===== config.mk =====
export PLATFORM = ihp-sg13g2
export DESIGN_NAME = load_buf
export DESIGN_NICKNAME = d
export VERILOG_FILES = /design/src/rtl/load_buf.sv
export SDC_FILE = /design/constraint.sdc
export NUM_CORES = 1
export LEC_CHECK = 0
export BUFFER_PORTS_ARGS = -buffer_cell sg13g2_buf_2
export CORE_AREA = 18 18 346 317
export CTS_CLUSTER_SIZE = 8
export DETAILED_ROUTE_END_ITERATION = 10
export DIE_AREA = 0 0 364 335
export SLEW_MARGIN = 20
export SYNTH_ARGS = -nofsm -noshare
export SYNTH_HDL_FRONTEND = slang
export SYNTH_SLANG_ARGS = --single-unit

===== constraint.sdc =====
create_clock -name clk -period 1.9 [get_ports clk]
set_clock_uncertainty 0.15 [all_clocks]
set_input_delay 0.19 -clock clk [delete_from_list [all_inputs] [get_ports clk]]
set_output_delay 0.19 -clock clk [all_outputs]
set_load 0.01 [all_outputs]

===== src/rtl/load_buf.sv =====
// In-order load buffer: issues loads to the data-memory read port in program order and
// holds each returned datum until it is non-speculative, then hands it to writeback.
module load_buf #(
  parameter int INST_ID_BIT    = 8,
  parameter int ADDR_BIT       = 16,
  parameter int DATA_BIT       = 16,
  parameter int REG_ID_BIT     = 4,
  parameter int BUF_DEPTH      = 8,
  parameter int SPEC_DEPTH     = 4,
  parameter int SPEC_LEVEL_BIT = $clog2(SPEC_DEPTH) + 1,
  parameter int PTR_BIT        = $clog2(BUF_DEPTH)
) (
  input  logic                                     clk,
  input  logic                                     rst_n,
  input  logic                                     in_vld,
  output logic                                     in_rdy,
  input  logic [INST_ID_BIT-1:0]                   in_id,
  input  logic [ADDR_BIT-1:0]                      in_addr,
  input  logic [REG_ID_BIT-1:0]                    in_dst,
  input  logic [SPEC_LEVEL_BIT-1:0]                in_spec_level,
  output logic                                     mem_req_vld,
  input  logic                                     mem_req_rdy,
  output logic [ADDR_BIT-1:0]                      mem_req_addr,
  input  logic                                     mem_resp_vld,
  input  logic [DATA_BIT-1:0]                      mem_resp_data,
  output logic                                     out_vld,
  input  logic                                     out_rdy,
  output logic [INST_ID_BIT-1:0]                   out_id,
  output logic [REG_ID_BIT-1:0]                    out_dst,
  output logic [DATA_BIT-1:0]                      out_data,
  input  logic                                     br_pred_vld,
  input  logic                                     br_pred_succ,
  input  logic [SPEC_LEVEL_BIT-1:0]                br_pred_fail_level,
  input  logic [SPEC_LEVEL_BIT*(SPEC_DEPTH+1)-1:0] br_pred_succ_nxt_levels
);

  localparam logic [PTR_BIT:0] FULL_CNT = (PTR_BIT + 1)'(BUF_DEPTH);
  localparam logic [PTR_BIT-1:0] PTR_ONE = PTR_BIT'(1);
  localparam logic [PTR_BIT:0] CNT_ONE = (PTR_BIT + 1)'(1);

  logic [PTR_BIT-1:0] wptr, iptr, rsptr, rptr;
  logic [PTR_BIT:0]   cnt;
  logic [PTR_BIT:0]   unissued_cnt;
  logic [PTR_BIT:0]   outstanding_cnt;

  logic [BUF_DEPTH-1:0] live;
  logic [BUF_DEPTH-1:0] done;

  logic [INST_ID_BIT-1:0]    id_mem    [BUF_DEPTH];
  logic [ADDR_BIT-1:0]       addr_mem  [BUF_DEPTH];
  logic [REG_ID_BIT-1:0]     dst_mem   [BUF_DEPTH];
  logic [DATA_BIT-1:0]       data_mem  [BUF_DEPTH];
  logic [SPEC_LEVEL_BIT-1:0] spec_mem  [BUF_DEPTH];

  logic [SPEC_LEVEL_BIT-1:0] nxt_level   [SPEC_DEPTH+1];
  logic [SPEC_LEVEL_BIT-1:0] remap_level [BUF_DEPTH];

  logic alloc, issue, resp, retire, reclaim, pop;
  logic br_fail, br_succ;

  genvar gi;
  generate
    for (gi = 0; gi <= SPEC_DEPTH; gi++) begin : g_nxt
      assign nxt_level[gi] = br_pred_succ_nxt_levels[gi*SPEC_LEVEL_BIT +: SPEC_LEVEL_BIT];
    end
  endgenerate

  // Levels beyond SPEC_DEPTH cannot legally occur; they are left unchanged.
  always_comb begin
    for (int i = 0; i < BUF_DEPTH; i++) begin
      remap_level[i] = spec_mem[i];
      for (int k = 0; k <= SPEC_DEPTH; k++) begin
        if (spec_mem[i] == SPEC_LEVEL_BIT'(k)) begin
          remap_level[i] = nxt_level[k];
        end
      end
    end
  end

  assign in_rdy       = (cnt < FULL_CNT);
  assign mem_req_vld  = (unissued_cnt != '0);
  assign mem_req_addr = addr_mem[iptr];

  assign out_vld  = (cnt != '0) && live[rptr] && done[rptr] && (spec_mem[rptr] == '0);
  assign out_id   = id_mem[rptr];
  assign out_dst  = dst_mem[rptr];
  assign out_data = data_mem[rptr];

  assign alloc   = in_vld && in_rdy;
  assign issue   = mem_req_vld && mem_req_rdy;
  // Responses with nothing outstanding are dropped so rsptr stays aligned with iptr.
  assign resp    = mem_resp_vld && (outstanding_cnt != '0);
  assign retire  = out_vld && out_rdy;
  assign reclaim = (cnt != '0) && !live[rptr] && done[rptr];
  assign pop     = retire || reclaim;
  assign br_fail = br_pred_vld && !br_pred_succ;
  assign br_succ = br_pred_vld && br_pred_succ;

  always_ff @(posedge clk or negedge rst_n) begin
    if (!rst_n) begin
      wptr            <= '0;
      iptr            <= '0;
      rsptr           <= '0;
      rptr            <= '0;
      cnt             <= '0;
      unissued_cnt    <= '0;
      outstanding_cnt <= '0;
    end else begin
      if (alloc) wptr <= wptr + PTR_ONE;
      if (issue) iptr <= iptr + PTR_ONE;
      if (resp)  rsptr <= rsptr + PTR_ONE;
      if (pop)   rptr <= rptr + PTR_ONE;

      if (alloc && !pop)      cnt <= cnt + CNT_ONE;
      else if (!alloc && pop) cnt <= cnt - CNT_ONE;

      if (alloc && !issue)      unissued_cnt <= unissued_cnt + CNT_ONE;
      else if (!alloc && issue) unissued_cnt <= unissued_cnt - CNT_ONE;

      if (issue && !resp)      outstanding_cnt <= outstanding_cnt + CNT_ONE;
      else if (!issue && resp) outstanding_cnt <= outstanding_cnt - CNT_ONE;
    end
  end

  // A kill only clears live; done still tracks the in-flight read so the slot can be reclaimed.
  always_ff @(posedge clk or negedge rst_n) begin
    if (!rst_n) begin
      live <= '0;
      done <= '0;
    end else begin
      for (int i = 0; i < BUF_DEPTH; i++) begin
        if (alloc && (wptr == PTR_BIT'(i))) begin
          live[i] <= 1'b1;
          done[i] <= 1'b0;
        end else if (pop && (rptr == PTR_BIT'(i))) begin
          live[i] <= 1'b0;
          done[i] <= 1'b0;
        end else begin
          if (br_fail && live[i] && (spec_mem[i] >= br_pred_fail_level)) live[i] <= 1'b0;
          if (resp && (rsptr == PTR_BIT'(i))) done[i] <= 1'b1;
        end
      end
    end
  end

  always_ff @(posedge clk) begin
    if (alloc) begin
      id_mem[wptr]   <= in_id;
      addr_mem[wptr] <= in_addr;
      dst_mem[wptr]  <= in_dst;
    end
    if (resp) data_mem[rsptr] <= mem_resp_data;
    for (int i = 0; i < BUF_DEPTH; i++) begin
      if (alloc && (wptr == PTR_BIT'(i))) begin
        spec_mem[i] <= in_spec_level;
      end else if (br_succ && live[i]) begin
        spec_mem[i] <= remap_level[i];
      end
    end
  end

endmodule


==> results of run 1 <==
-- cells by family after synthesis --
| logic type | Yosys count |
|---|---|
| compound gates | 176 |
| xor+xnor | 20 |
| buf+inv | 250 |
| flops | 416 |
| mux | 513 |
| other cells | 1 |
| simple gates | 240 |
-- placed cells by master, fill, tap and decap left out, drive strengths merged --
cell type    count
a21o             5
a21oi           51
a221oi          31
a22oi           20
and2             8
and3             5
buf            345
dfrbpq         416
dlygate4sd3     49
inv             39
mux2           411
mux4           102
nand2           40
nand2b          28
nand3           10
nand3b           5
nand4            7
nor2            63
nor2b           17
nor3            22
nor4            12
o21ai           69
or2             10
or3              5
or4              8
tiehi          376
xnor2           20
-- flip-flops by register name (all words and copies together), names as in the netlist --
register	flops
cnt	4
rptr	3
done	8
rsptr	3
outstanding_cnt	4
live	8
iptr	3
unissued_cnt	4
wptr	3
id_mem	64
data_mem	128
dst_mem	32
addr_mem	128
spec_mem	24
-- power breakdown --
part	switching, W	total [W]	internal [W]
Sequential	0.00177	0.0196	0.0179
Clock	0.00262	0.00759	0.00497
Combinational	0.00499	0.0124	0.00740
-- path summary, 6_finish.rpt --
path | startpoint | cells after the start | end | slack (ns)
setup reg to reg | rptr[1] | 9 | cnt[3] | 0.13
min in group asynchronous | rst_n | 2 | iptr[1] | 0.38
max in group asynchronous | rst_n | 4 | rsptr[2] | 0.64
setup / recovery | spec_mem[5][1] | 7 | out_vld | 0.06
hold / removal | br_pred_succ_nxt_levels[13] | 3 | spec_mem[1][1] | 0.05
hold reg to reg | done[5] | 2 | done[5] | 0.15
-- per-layer routing --
layer   share of wire  wire (microns)
Metal2           0.54           38400
Metal3           0.44           31000
Metal4          0.018            1250
Metal5              0               0
-- what timing repair did --
action / CTS / global route
setup buffers: 0 / 5
hold buffers: 49 / 0
pin swaps: 1 / 5
hold endpoints to repair: 354 / 0
setup endpoints to repair: 29 / 27
gates resized for setup: 23 / 6
-- cells in the mapped netlist, types with 10 or more instances --
cell type	count	share of area
sg13g2_buf_4	32	0.012
sg13g2_a21oi_1	47	0.011
sg13g2_nand3_1	10	0.0024
sg13g2_nor2_1	58	0.011
sg13g2_mux2_1	411	0.19
sg13g2_a22oi_1	20	0.0056
sg13g2_dfrbpq_1	416	0.53
sg13g2_nor3_1	21	0.0050
sg13g2_inv_1	35	0.0050
sg13g2_a221oi_1	31	0.012
sg13g2_o21ai_1	69	0.016
sg13g2_buf_2	56	0.013
sg13g2_or2_1	10	0.0024
sg13g2_xnor2_1	20	0.0075
sg13g2_buf_8	12	0.0074
sg13g2_nor2b_1	16	0.0038
sg13g2_nand2_1	39	0.0074
sg13g2_nand2b_1	27	0.0064
sg13g2_buf_1	108	0.020
sg13g2_mux4_1	102	0.10
-- cell type report --
| cell class | instances | area, sq um | area share |
|---|---|---|---|
| sequential | 416 | 20400 | 0.449 |
| multi-input combinational | 949 | 15700 | 0.346 |
| timing repair buffer | 329 | 3360 | 0.0742 |
| clock buffer | 65 | 2950 | 0.0650 |
| tie | 376 | 2730 | 0.0602 |
| inverter | 39 | 220 | 0.00484 |
-- per-stage QoR --
stage	hold WS, ns	total power, W	util
floorplan	0.128	0.0290	-
global placement	0.142	0.0317	0.429
detailed placement	0.147	0.0320	0.429
CTS	0.00836	0.0398	0.469
global route	0.0304	0.0414	0.470
finish	0.0494	0.0396	0.470
-- critical path, cell delays in order (launching register included) --
cell             delay [ns]
sg13g2_dfrbpq_2        0.22
sg13g2_inv_1           0.08
sg13g2_nand3_1         0.21
sg13g2_a221oi_1        0.25
sg13g2_nor2_1          0.10
sg13g2_nor4_2          0.14
sg13g2_buf_2           0.12
sg13g2_buf_2           0.09
==> impl_results.rst, run 1 <==
.. list-table::
   :header-rows: 1

   * - Metric
     - Value
   * - Achievable frequency
     - approximately 540 MHz
   * - Synth-to-layout area growth
     - 17.9%
   * - Fraction of the mapped netlist area in compound gates
     - 0.0479
   * - Die X
     - 364 microns
   * - Standby leakage power
     - between 3000 and 4000 nW
   * - Power per Cell Area
     - 873 nW/um^2
   * - RSZ-0062 raised after global routing
     - yes
   * - Tapcells inserted
     - 0
   * - Maximum number of pins on one net before global-route repair
     - 9
   * - Max-fanout violation count
     - 0
   * - Hold/Removal Path Class
     - in2reg
   * - Count of clock tree sinks
     - 416
   * - Y dimension of the die
     - between 300 and 400 microns
   * - TritonCTS clock tree
     - built
   * - Count of port buffers added during placement
     - roughly 120
   * - Result of the run
     - finished, final reports clean
   * - Die area
     - approximately 120000 sq um
   * - Period utilization
     - 0.968
   * - Crit end category
     - primary output
   * - Maximum VDD drop
     - 11.6 mV
   * - Number of register bits inferred by synthesis
     - between 400 and 500
   * - Overall overflow remaining after global route
     - 0
   * - Sequential area share after synthesis
     - 0.530
   * - Transition at the pin with the smallest max-transition slack
     - about 0.45 ns
   * - Metal3 usage
     - 0.119
   * - Clock transition at path regs
     - approximately 0.030 ns
   * - Max FO, Critical Path
     - 8
   * - Std cell rows
     - between 70 and 80
   * - Buffer depth of the longest clock path
     - 3
   * - Arrival time reported for the critical path endpoint
     - around 1.5 ns
   * - Post-DRT Antenna Nets
     - 0
   * - Wire length of the first global-routing pass
     - between 100 and 150 mm
   * - Final net count
     - roughly 2200
   * - Synthesized instance count
     - 1616
   * - First-pass iteration count of the detailed router
     - 4
   * - Instance area at placement
     - slightly above 40000 sq um
   * - Max-slew violation total from the final report
     - 0
   * - Starting density of the core
     - 0.398
   * - Critical Path RT
     - around 1.6 ns
   * - Post-Place Worst Slack
     - approximately 0.14 ns
   * - Combined area of all synthesized cells
     - 38500 sq um
   * - Overall global routing resource usage
     - 0.0748
   * - Average wire length per cell after detail routing
     - between 30 and 40 microns
   * - HPWL after detailed placement
     - between 50 and 60 mm
   * - Mean number of vias per cell
     - 6.21
   * - Kind of start point of the critical path
     - flop
   * - TNS Setup
     - 0 ns
   * - Metal2 Use GR
     - 0.185
   * - Xor/xnor share of the synthesized area
     - 0.00755
   * - Most Used Layer, Global Route
     - Metal2
   * - Ports
     - 120
   * - Dominant combinational cell family by area after synthesis
     - multiplexers
   * - # DRC
     - 0
   * - Area fraction in and, or, nand and nor cells after synthesis
     - 0.0573
   * - Final non-filler cell total
     - about 2200
   * - Number of endpoints failing setup at the final stage
     - 0
   * - Max-Cap Viols
     - 0
   * - Routability congestion estimate
     - between 0.4 and 0.5
   * - Synth warn
     - 1
   * - Number of cells in the design after placement
     - approximately 2100
   * - Post-synth top flop
     - sg13g2_dfrbpq_1
   * - Metal4 track demand over resource in global routing
     - 0.000554
   * - Number of inserted filler cells in the final layout
     - 5330
   * - Number of CTS-inserted buffers
     - around 60
   * - Worst slew margin relative to its limit
     - 0.821
   * - Post-detailed-routing wire length
     - just over 70 mm
   * - Detailed Route Iter0 Violations
     - between 600 and 700
   * - Share of post-route cells with drive strength above 1
     - 0.135
   * - Crit path setup slack, layout
     - between 0.06 and 0.07 ns
   * - Antenna cell count
     - 0
   * - Skew-Pair Late Insertion Delay
     - 0.29 ns
   * - Via count of the first global-routing pass
     - between 10000 and 15000
   * - Final design instance area without fill
     - 45300 sq um
   * - Count of vias placed by the detailed router
     - 13500
   * - Number of distinct library cells after synthesis
     - 38
   * - Class of the most critical setup path
     - reg2out
   * - Clock period minus final worst setup slack
     - approximately 1.8 ns
   * - Initial antenna violation count
     - 0
   * - Area of the core
     - ~97000 sq um
   * - H-Tree Depth
     - 3
   * - Multiplexer share of the synthesized area
     - 0.295
   * - Average size of a mapped cell
     - ~24 sq um
   * - Root Buffer Master
     - sg13g2_buf_16
   * - Count of final hold-check violations
     - 0
No activity file was read; power rests on OpenSTA's default activity.
==> run 2, diff against run 1 <==
--- a/config.mk
+++ b/config.mk
@@ -6,11 +6,14 @@
 export NUM_CORES = 1
 export LEC_CHECK = 0
 export BUFFER_PORTS_ARGS = -buffer_cell sg13g2_buf_2
-export CORE_AREA = 18 18 346 317
+export CORE_AREA = 18 18 286 263
 export CTS_CLUSTER_SIZE = 8
 export DETAILED_ROUTE_END_ITERATION = 10
-export DIE_AREA = 0 0 364 335
+export DIE_AREA = 0 0 304 281
+export PLACE_DENSITY = 0.81
+export RECOVER_POWER = 25
 export SLEW_MARGIN = 20
 export SYNTH_ARGS = -nofsm -noshare
 export SYNTH_HDL_FRONTEND = slang
 export SYNTH_SLANG_ARGS = --single-unit
+export TNS_END_PERCENT = 30
==> run 2 against run 1 <==
Compared with the run above:
- the flow now finishes with violations (setup timing)
- die area down 30%
- design area about the same
- cell count up 0.32%
- sequential power about the same
- register-to-register slack worse by 0.24 ns
- flip-flop and latch count unchanged
- clock-buffer cell count unchanged
- largest cell class unchanged
- largest power group unchanged
==> impl_results.rst, run 2 (same netlist as run 1, synthesis figures left out) <==
.. list-table::
   :header-rows: 1

   * - Metric
     - Value
   * - Result of the run
     - finished, violations left
   * - Failing checks
     - setup timing
   * - Share of post-route cells with drive strength above 1
     - 0.128 (-0.00639)
   * - Clock period minus final worst setup slack
     - 2.01 ns (+0.173 ns)
   * - Class of the most critical setup path
     - reg2reg
   * - Max-fanout violation count
     - 0 (unchanged)
   * - Share of total power consumed by net switching
     - 0.239 (+0.00213)
   * - Count of vias placed by the detailed router
     - 13800 (+2.3%)
   * - Achievable frequency
     - 497 MHz (-8.6%)
   * - Buffer depth of the longest clock path
     - 3 (unchanged)
   * - Average wire length per cell after detail routing
     - 31.8 microns (-2.3%)
   * - DR top layer
     - Metal5
   * - Detailed Route Iter0 Violations
     - 831 (+32%)
   * - Antenna cell count
     - 0 (unchanged)
   * - Internal power consumption
     - 0.0300 W (-0.79%)
   * - Final design instance area without fill
     - 45300 sq um (about the same)
   * - Overall global routing resource usage
     - 0.103 (+0.0284)
   * - Standby leakage power
     - 1570 nW (-55%)
   * - Ports
     - 120 (unchanged)
   * - Area of the core
     - 64700 sq um (-33%)
   * - Clock transition at path regs
     - 0.03 ns (about the same)
   * - Synth-to-layout area growth
     - 17.9% (about the same)
   * - Metal4 layer wire length in the routed design
     - 2.85 mm (+130%)
   * - Final net count
     - 2252 (+0.31%)
   * - Most common library cell in the layout ignoring fill and taps
     - sg13g2_mux2_1
   * - Comb power frac
     - 0.321 (+0.008)
   * - Total net switching power
     - 0.00941 W (+0.38%)
   * - Arrival time reported for the critical path endpoint
     - 2.06 ns (+0.56 ns)
   * - Post-detailed-routing wire length
     - 69.3 mm (-2.0%)
   * - Mean number of vias per cell
     - 6.34 (+2.0%)
   * - TritonCTS clock tree
     - built
   * - R2R Path Start
     - rptr[0]
   * - Wire length of the first global-routing pass
     - 106 mm (-1.7%)
   * - Top library cells by usage in the layout, fill and taps aside
     - 411 x sg13g2_mux2_1, 407 x sg13g2_dfrbpq_1, 376 x sg13g2_tiehi, 152 x sg13g2_buf_2, 102 x sg13g2_mux4_1
   * - Die area
     - 85400 sq um (-30%)
   * - Routability congestion estimate
     - 0.501 (+3.9%)
   * - Count of final hold-check violations
     - 0 (unchanged)
   * - Maximum VDD drop
     - 17.3 mV (+50%)
   * - Overall overflow remaining after global route
     - 0 (unchanged)
   * - # DRC
     - 0 (unchanged)
   * - Via count of the first global-routing pass
     - 14600 (+0.29%)
   * - Overall power after layout
     - 0.0394 W (-0.52%)
   * - Number of inserted filler cells in the final layout
     - 2646 (-50%)
   * - Tapcells inserted
     - 0 (unchanged)
   * - Biggest registers after layout
     - addr_mem (128), data_mem (128), id_mem (64)
   * - Number of CTS-inserted buffers
     - 61 (unchanged)
   * - Skew-Pair Late Insertion Delay
     - 0.35 ns (+0.06 ns)
   * - Metal2 layer wirelength in the final routing
     - 36.5 mm (-5.0%)
   * - Seq. cell area
     - 20400 sq um (about the same)
   * - Root Buffer Master
     - sg13g2_buf_8
   * - Initial antenna violation count
     - 0 (unchanged)
   * - Hold/Removal Path Class
     - in2reg
   * - End-of-flow core utilization
     - 0.701 (+0.231)
   * - Amount of wire on Metal3 after detailed routing
     - 29.8 mm (-3.8%)
   * - H-Tree Depth
     - 3 (unchanged)
   * - Number of endpoints failing setup at the final stage
     - 14 (+14)
   * - Y dimension of the die
     - 281 microns (-16%)
   * - Instance area at placement
     - 41400 sq um (about the same)
   * - Std cell rows
     - 64 (-18%)
   * - Power per Cell Area
     - 869 nW/um^2 (-0.48%)
   * - Post-Place Worst Slack
     - 0.104 ns (-0.0321 ns)
   * - Maximum number of pins on one net before global-route repair
     - 9 (unchanged)
   * - Startpoint of the worst hold path
     - br_pred_succ_nxt_levels[1]
   * - Count of port buffers added during placement
     - 119 (unchanged)
   * - Area used by multi-input combinational logic
     - 15700 sq um (-0.10%)
   * - Post-DRT Antenna Nets
     - 0 (unchanged)
   * - Clock group share of total power
     - 0.180 (-0.012)
   * - Crit path setup slack, layout
     - -0.111 ns (-0.173 ns)
   * - Max FO, Critical Path
     - 8 (unchanged)
   * - First-pass iteration count of the detailed router
     - 5 (+1)
   * - Period utilization
     - 1.06 (+0.0909)
   * - Count of clock tree sinks
     - 416 (unchanged)
   * - Max-Cap Viols
     - 0 (unchanged)
   * - Crit end category
     - flop
   * - Max-slew violation total from the final report
     - 0 (unchanged)
   * - RSZ-0062 raised after global routing
     - yes
   * - Transition at the pin with the smallest max-transition slack
     - 0.469 ns (+0.0206 ns)
   * - Part of the total power dissipated in sequential elements
     - 0.500 (+0.005)
   * - Critical Path RT
     - 1.95 ns (+0.39 ns)
   * - Crit. Startpoint
     - rptr[0]
   * - HPWL after detailed placement
     - 49.8 mm (-4.1%)
   * - Starting density of the core
     - 0.595 (+0.196)
   * - Kind of start point of the critical path
     - flop
   * - Die X
     - 304 microns (-16%)
   * - Worst slew margin relative to its limit
     - 0.813 (-0.00823)
==> run 2: cell types whose count changed in the layout (fill, tap and decap cells not counted), sizes merged <==
cell,previous run,this run
dlygate4sd3,49,53
buf,345,348
==> run 2: metal layers <==
layer   vias up  global-route usage
Metal4       11             0.00243
Metal2     6372               0.259
Metal5        -                   0
Metal1     7016                   -
Metal3      418               0.162
==> run 2: power groups by stage <==
stage,sequential [W],combinational (W),clock (W)
final,0.0197,0.0126,0.00708
after global routing,0.0200,0.0136,0.00741
after CTS,0.0196,0.0125,0.00711
after detailed placement,0.0197,0.0122,0
after global placement,0.0195,0.0119,0
after floorplan,0.0188,0.0102,0
==> run 2: layout make-up <==
class / instances / area share
Inverter: 39 / 0.00508
Clock buffer: 65 / 0.0607
Multi-Input combinational cell: 949 / 0.346
Timing Repair Buffer: 336 / 0.0779
Sequential cell: 416 / 0.450
Tie cell: 376 / 0.0602
==> run 2: per-stage QoR <==
| step | cells | setup TNS, ns | hold WS (ns) |
|---|---|---|---|
| final | 2181 | -0.813 | 0.0323 |
| after global routing | 2181 | -5.06 | 0.0184 |
| after CTS | 2165 | -0.0313 | 0.00952 |
| after detailed placement | 2047 | 0 | 0.151 |
| after global placement | 2047 | 0 | 0.139 |
| after floorplan | 1991 | 0 | 0.128 |
==> run 2: what timing repair did <==
item	4_1_cts	5_1_grt
setup endpoints to repair	29	26
pin swaps	2	13
hold buffers	53	0
gates resized for setup	26	33
setup buffers	0	16
endpoints found under the hold margin	372	0
==> run 2: critical path, stage by stage (launching register included) <==
cell             delay [ns]
sg13g2_dfrbpq_2        0.19
sg13g2_buf_8           0.08
sg13g2_nor4_2          0.16
sg13g2_a21oi_2         0.07
sg13g2_a221oi_1        0.23
sg13g2_buf_1           0.13
sg13g2_buf_1           0.07
sg13g2_buf_1           0.06
sg13g2_buf_1           0.07
sg13g2_buf_1           0.07
sg13g2_o21ai_1         0.15
sg13g2_buf_1           0.12
sg13g2_a21oi_2         0.19
sg13g2_a221oi_1        0.12
==> run 2: worst paths after layout <==
check                            endpoint  cells past startpoint  slack, ns
min in group asynchronous         live[1]                      2       0.47
min reg2reg                       done[5]                      2       0.16
min                        spec_mem[0][1]                      3       0.03
max                               done[6]                     13      -0.11
max in group asynchronous        rsptr[1]                      3       0.84
max reg2reg                       done[6]                     13      -0.11
==> run 3, diff against run 2 <==
--- a/config.mk
+++ b/config.mk
@@ -6,10 +6,10 @@
 export NUM_CORES = 1
 export LEC_CHECK = 0
 export BUFFER_PORTS_ARGS = -buffer_cell sg13g2_buf_2
-export CORE_AREA = 18 18 286 263
+export CORE_AREA = 18 18 246 306
 export CTS_CLUSTER_SIZE = 8
 export DETAILED_ROUTE_END_ITERATION = 10
-export DIE_AREA = 0 0 304 281
+export DIE_AREA = 0 0 264 324
 export PLACE_DENSITY = 0.81
 export RECOVER_POWER = 25
 export SLEW_MARGIN = 20
==> run 3 against run 2 <==
Compared with the run above:
- the run now ends clean
- die area is 0.13% higher
- critical path depth down 5
- design area fell by 0.33%
- power increased by 0.40%
- first-iteration DRC count is 0.84% lower
- largest cell class unchanged
==> impl_results.rst, run 3 (same netlist as run 1, synthesis figures left out) <==
.. list-table::
   :header-rows: 1

   * - Metric
     - Value
   * - Result of the run
     - finished, final reports clean
   * - Arrival time reported for the critical path endpoint
     - 1.52 ns (-0.54 ns)
   * - Max-fanout violation count
     - 0 (unchanged)
   * - Die X
     - 264 microns (-13%)
   * - Wire length of the first global-routing pass
     - 107 mm (+0.64%)
   * - HPWL after detailed placement
     - 51.3 mm (+2.9%)
   * - Average wire length per cell after detail routing
     - 31.8 microns (about the same)
   * - Ports
     - 120 (unchanged)
   * - First-pass iteration count of the detailed router
     - 5 (unchanged)
   * - Max-slew violation total from the final report
     - 0 (unchanged)
   * - Initial antenna violation count
     - 0 (unchanged)
   * - Mean number of vias per cell
     - 6.36 (+0.36%)
   * - Count of clock tree sinks
     - 416 (unchanged)
   * - Antenna cell count
     - 0 (unchanged)
   * - CP cell instances
     - buf_8 -> nor2b_1 -> a21oi_2 -> a221oi_1 -> nor2_1 -> nor4_2 -> buf_1 -> buf_2
   * - Max FO, Critical Path
     - 7 (-1)
   * - # DRC
     - 0 (unchanged)
   * - Skew-Pair Late Insertion Delay
     - 0.28 ns (-0.07 ns)
   * - Critical Path RT
     - 1.56 ns (-0.39 ns)
   * - Tapcells inserted
     - 0 (unchanged)
   * - Clock transition at path regs
     - 0.03 ns (about the same)
   * - Final non-filler cell total
     - 2169 (-0.55%)
   * - Combined buffer and inverter count along the critical path
     - 3 (-4)
   * - Number of cells in the design after placement
     - 2054 (+0.34%)
   * - Count of vias placed by the detailed router
     - 13800 (-0.19%)
   * - End-of-flow core utilization
     - 0.700 (about the same)
   * - Standby leakage power
     - 1570 nW (about the same)
   * - Hold/Removal Path Class
     - in2reg
   * - Master of the slowest instance on the critical path
     - sg13g2_dfrbpq_2
   * - Final net count
     - 2240 (-0.53%)
   * - TritonCTS clock tree
     - built
   * - Class of the most critical setup path
     - reg2out
   * - Worst path top cell family by delay
     - simple AND/OR/NAND/NOR gates
   * - Detailed Route Iter0 Violations
     - 824 (-0.84%)
   * - Via count of the first global-routing pass
     - 14600 (+0.30%)
   * - Most common library cell in the layout ignoring fill and taps
     - sg13g2_dfrbpq_1
   * - Overall overflow remaining after global route
     - 0 (unchanged)
   * - Overall power after layout
     - 0.0396 W (+0.40%)
   * - Area of the core
     - 64500 sq um (-0.27%)
   * - Overall global routing resource usage
     - 0.104 (+0.00116)
   * - Synth-to-layout area growth
     - 17.5%
   * - Buffer depth of the longest clock path
     - 3 (unchanged)
   * - Top library cells by usage in the layout, fill and taps aside
     - 412 x sg13g2_dfrbpq_1, 411 x sg13g2_mux2_1, 376 x sg13g2_tiehi, 155 x sg13g2_buf_2, 105 x sg13g2_buf_1
   * - Starting density of the core
     - 0.596 (+0.00164)
   * - Root Buffer Master
     - sg13g2_buf_16
   * - Clock period minus final worst setup slack
     - 1.86 ns (-0.151 ns)
   * - Achievable frequency
     - 537 MHz (+8.1%)
   * - Kind of start point of the critical path
     - flop
   * - Register-to-register path setup slack
     - 0.09 ns (+0.20 ns)
   * - Maximum VDD drop
     - 26.2 mV (+51%)
   * - Number of CTS-inserted buffers
     - 61 (unchanged)
   * - R2R Path Start
     - wptr[0]
   * - Die area
     - 85500 sq um (+0.13%)
   * - Power per Cell Area
     - 875 nW/um^2 (+0.73%)
   * - Share of post-route cells with drive strength above 1
     - 0.121 (-0.00713)
   * - H-Tree Depth
     - 3 (unchanged)
   * - Count of port buffers added during placement
     - 119 (unchanged)
   * - Post-DRT Antenna Nets
     - 0 (unchanged)
   * - Std cell rows
     - 75 (+17%)
   * - Crit path setup slack, layout
     - 0.0395 ns (+0.151 ns)
   * - Startpoint of the worst hold path
     - in_spec_level[0]
   * - Period utilization
     - 0.979 (-0.0794)
   * - Maximum number of pins on one net before global-route repair
     - 9 (unchanged)
   * - Crit end category
     - primary output
   * - Y dimension of the die
     - 324 microns (+15%)
   * - Transition at the pin with the smallest max-transition slack
     - 0.632 ns (+0.162 ns)
   * - Count of final hold-check violations
     - 0 (unchanged)
   * - Post-detailed-routing wire length
     - 68.9 mm (-0.47%)
   * - Biggest registers after layout
     - addr_mem (128), data_mem (128), id_mem (64)
   * - Routability congestion estimate
     - 0.502 (+0.22%)
   * - RSZ-0062 raised after global routing
     - yes
   * - CP peak stage delay
     - 0.23 ns (about the same)
   * - Post-Place Worst Slack
     - 0.0888 ns (-0.0149 ns)
   * - Min Hold Slack
     - 0.0405 ns (+0.00821 ns)
   * - Crit. Startpoint
     - rptr[0]
   * - Number of endpoints failing setup at the final stage
     - 0 (-14)
   * - Worst slew margin relative to its limit
     - 0.748 (-0.0647)
   * - Max-Cap Viols
     - 0 (unchanged)
-- run 3: changes by cell type in the layout (fill, tap and decap cells not counted), sizes merged --
| cell | before | now |
|---|---|---|
| dlygate4sd3 | 53 | 45 |
| buf | 348 | 344 |
-- run 3: per-layer routing --
| layer | GRT usage | vias up | wire (microns) |
|---|---|---|---|
| Metal5 | 0 | - | 26 |
| Metal4 | 0.00301 | 9 | 2550 |
| Metal3 | 0.156 | 409 | 28500 |
| Metal2 | 0.269 | 6372 | 37900 |
| Metal1 | - | 7001 | - |
-- run 3: area by class of cell --
type	instances	area [sq um]
Sequential cell	416	20400
Fill cell	2630	19300
Multi-Input combinational cell	949	15700
Timing Repair Buffer	324	3220
Clock buffer	65	2950
Tie cell	376	2730
Inverter	39	220
-- run 3: final timing paths --
kind,end,cells past startpoint
max reg2reg,id_mem[7][6],5
min reg2reg,done[5],2
min,spec_mem[2][0],3
min in group asynchronous,unissued_cnt[3],1
max,out_vld,8
max in group asynchronous,done[0],3
-- run 3: through the flow --
step           instance area (sq um)  setup TNS (ns)
2_1_floorplan                  41200               0
3_3_place_gp                   41400               0
3_5_place_dp                   41400               0
4_1_cts                        45100         -0.0950
5_1_grt                        45200         -0.0891
6_report                       45200               0
-- run 3: report_power, final --
part           internal (W)  total (W)  switching (W)
Combinational       0.00736     0.0124        0.00501
Clock               0.00497    0.00749        0.00253
Sequential           0.0179     0.0197        0.00182
-- run 3: what timing repair did --
action                     CTS  global route
hold buffers                45             0
resized for setup           19            17
hold endpoints to repair   317             0
setup buffers                0             5
pin swaps                    1             4
setup endpoints to repair   26            29
-- run 3: worst min-delay path: cells and delay by family --
| family | cells | cell delay, ns |
|---|---|---|
| and+or+nand+nor | 1 | 0.06 |
| AOI/OAI and AO/OA | 1 | 0.04 |
| buffers and inverters | 1 | 0.14 |
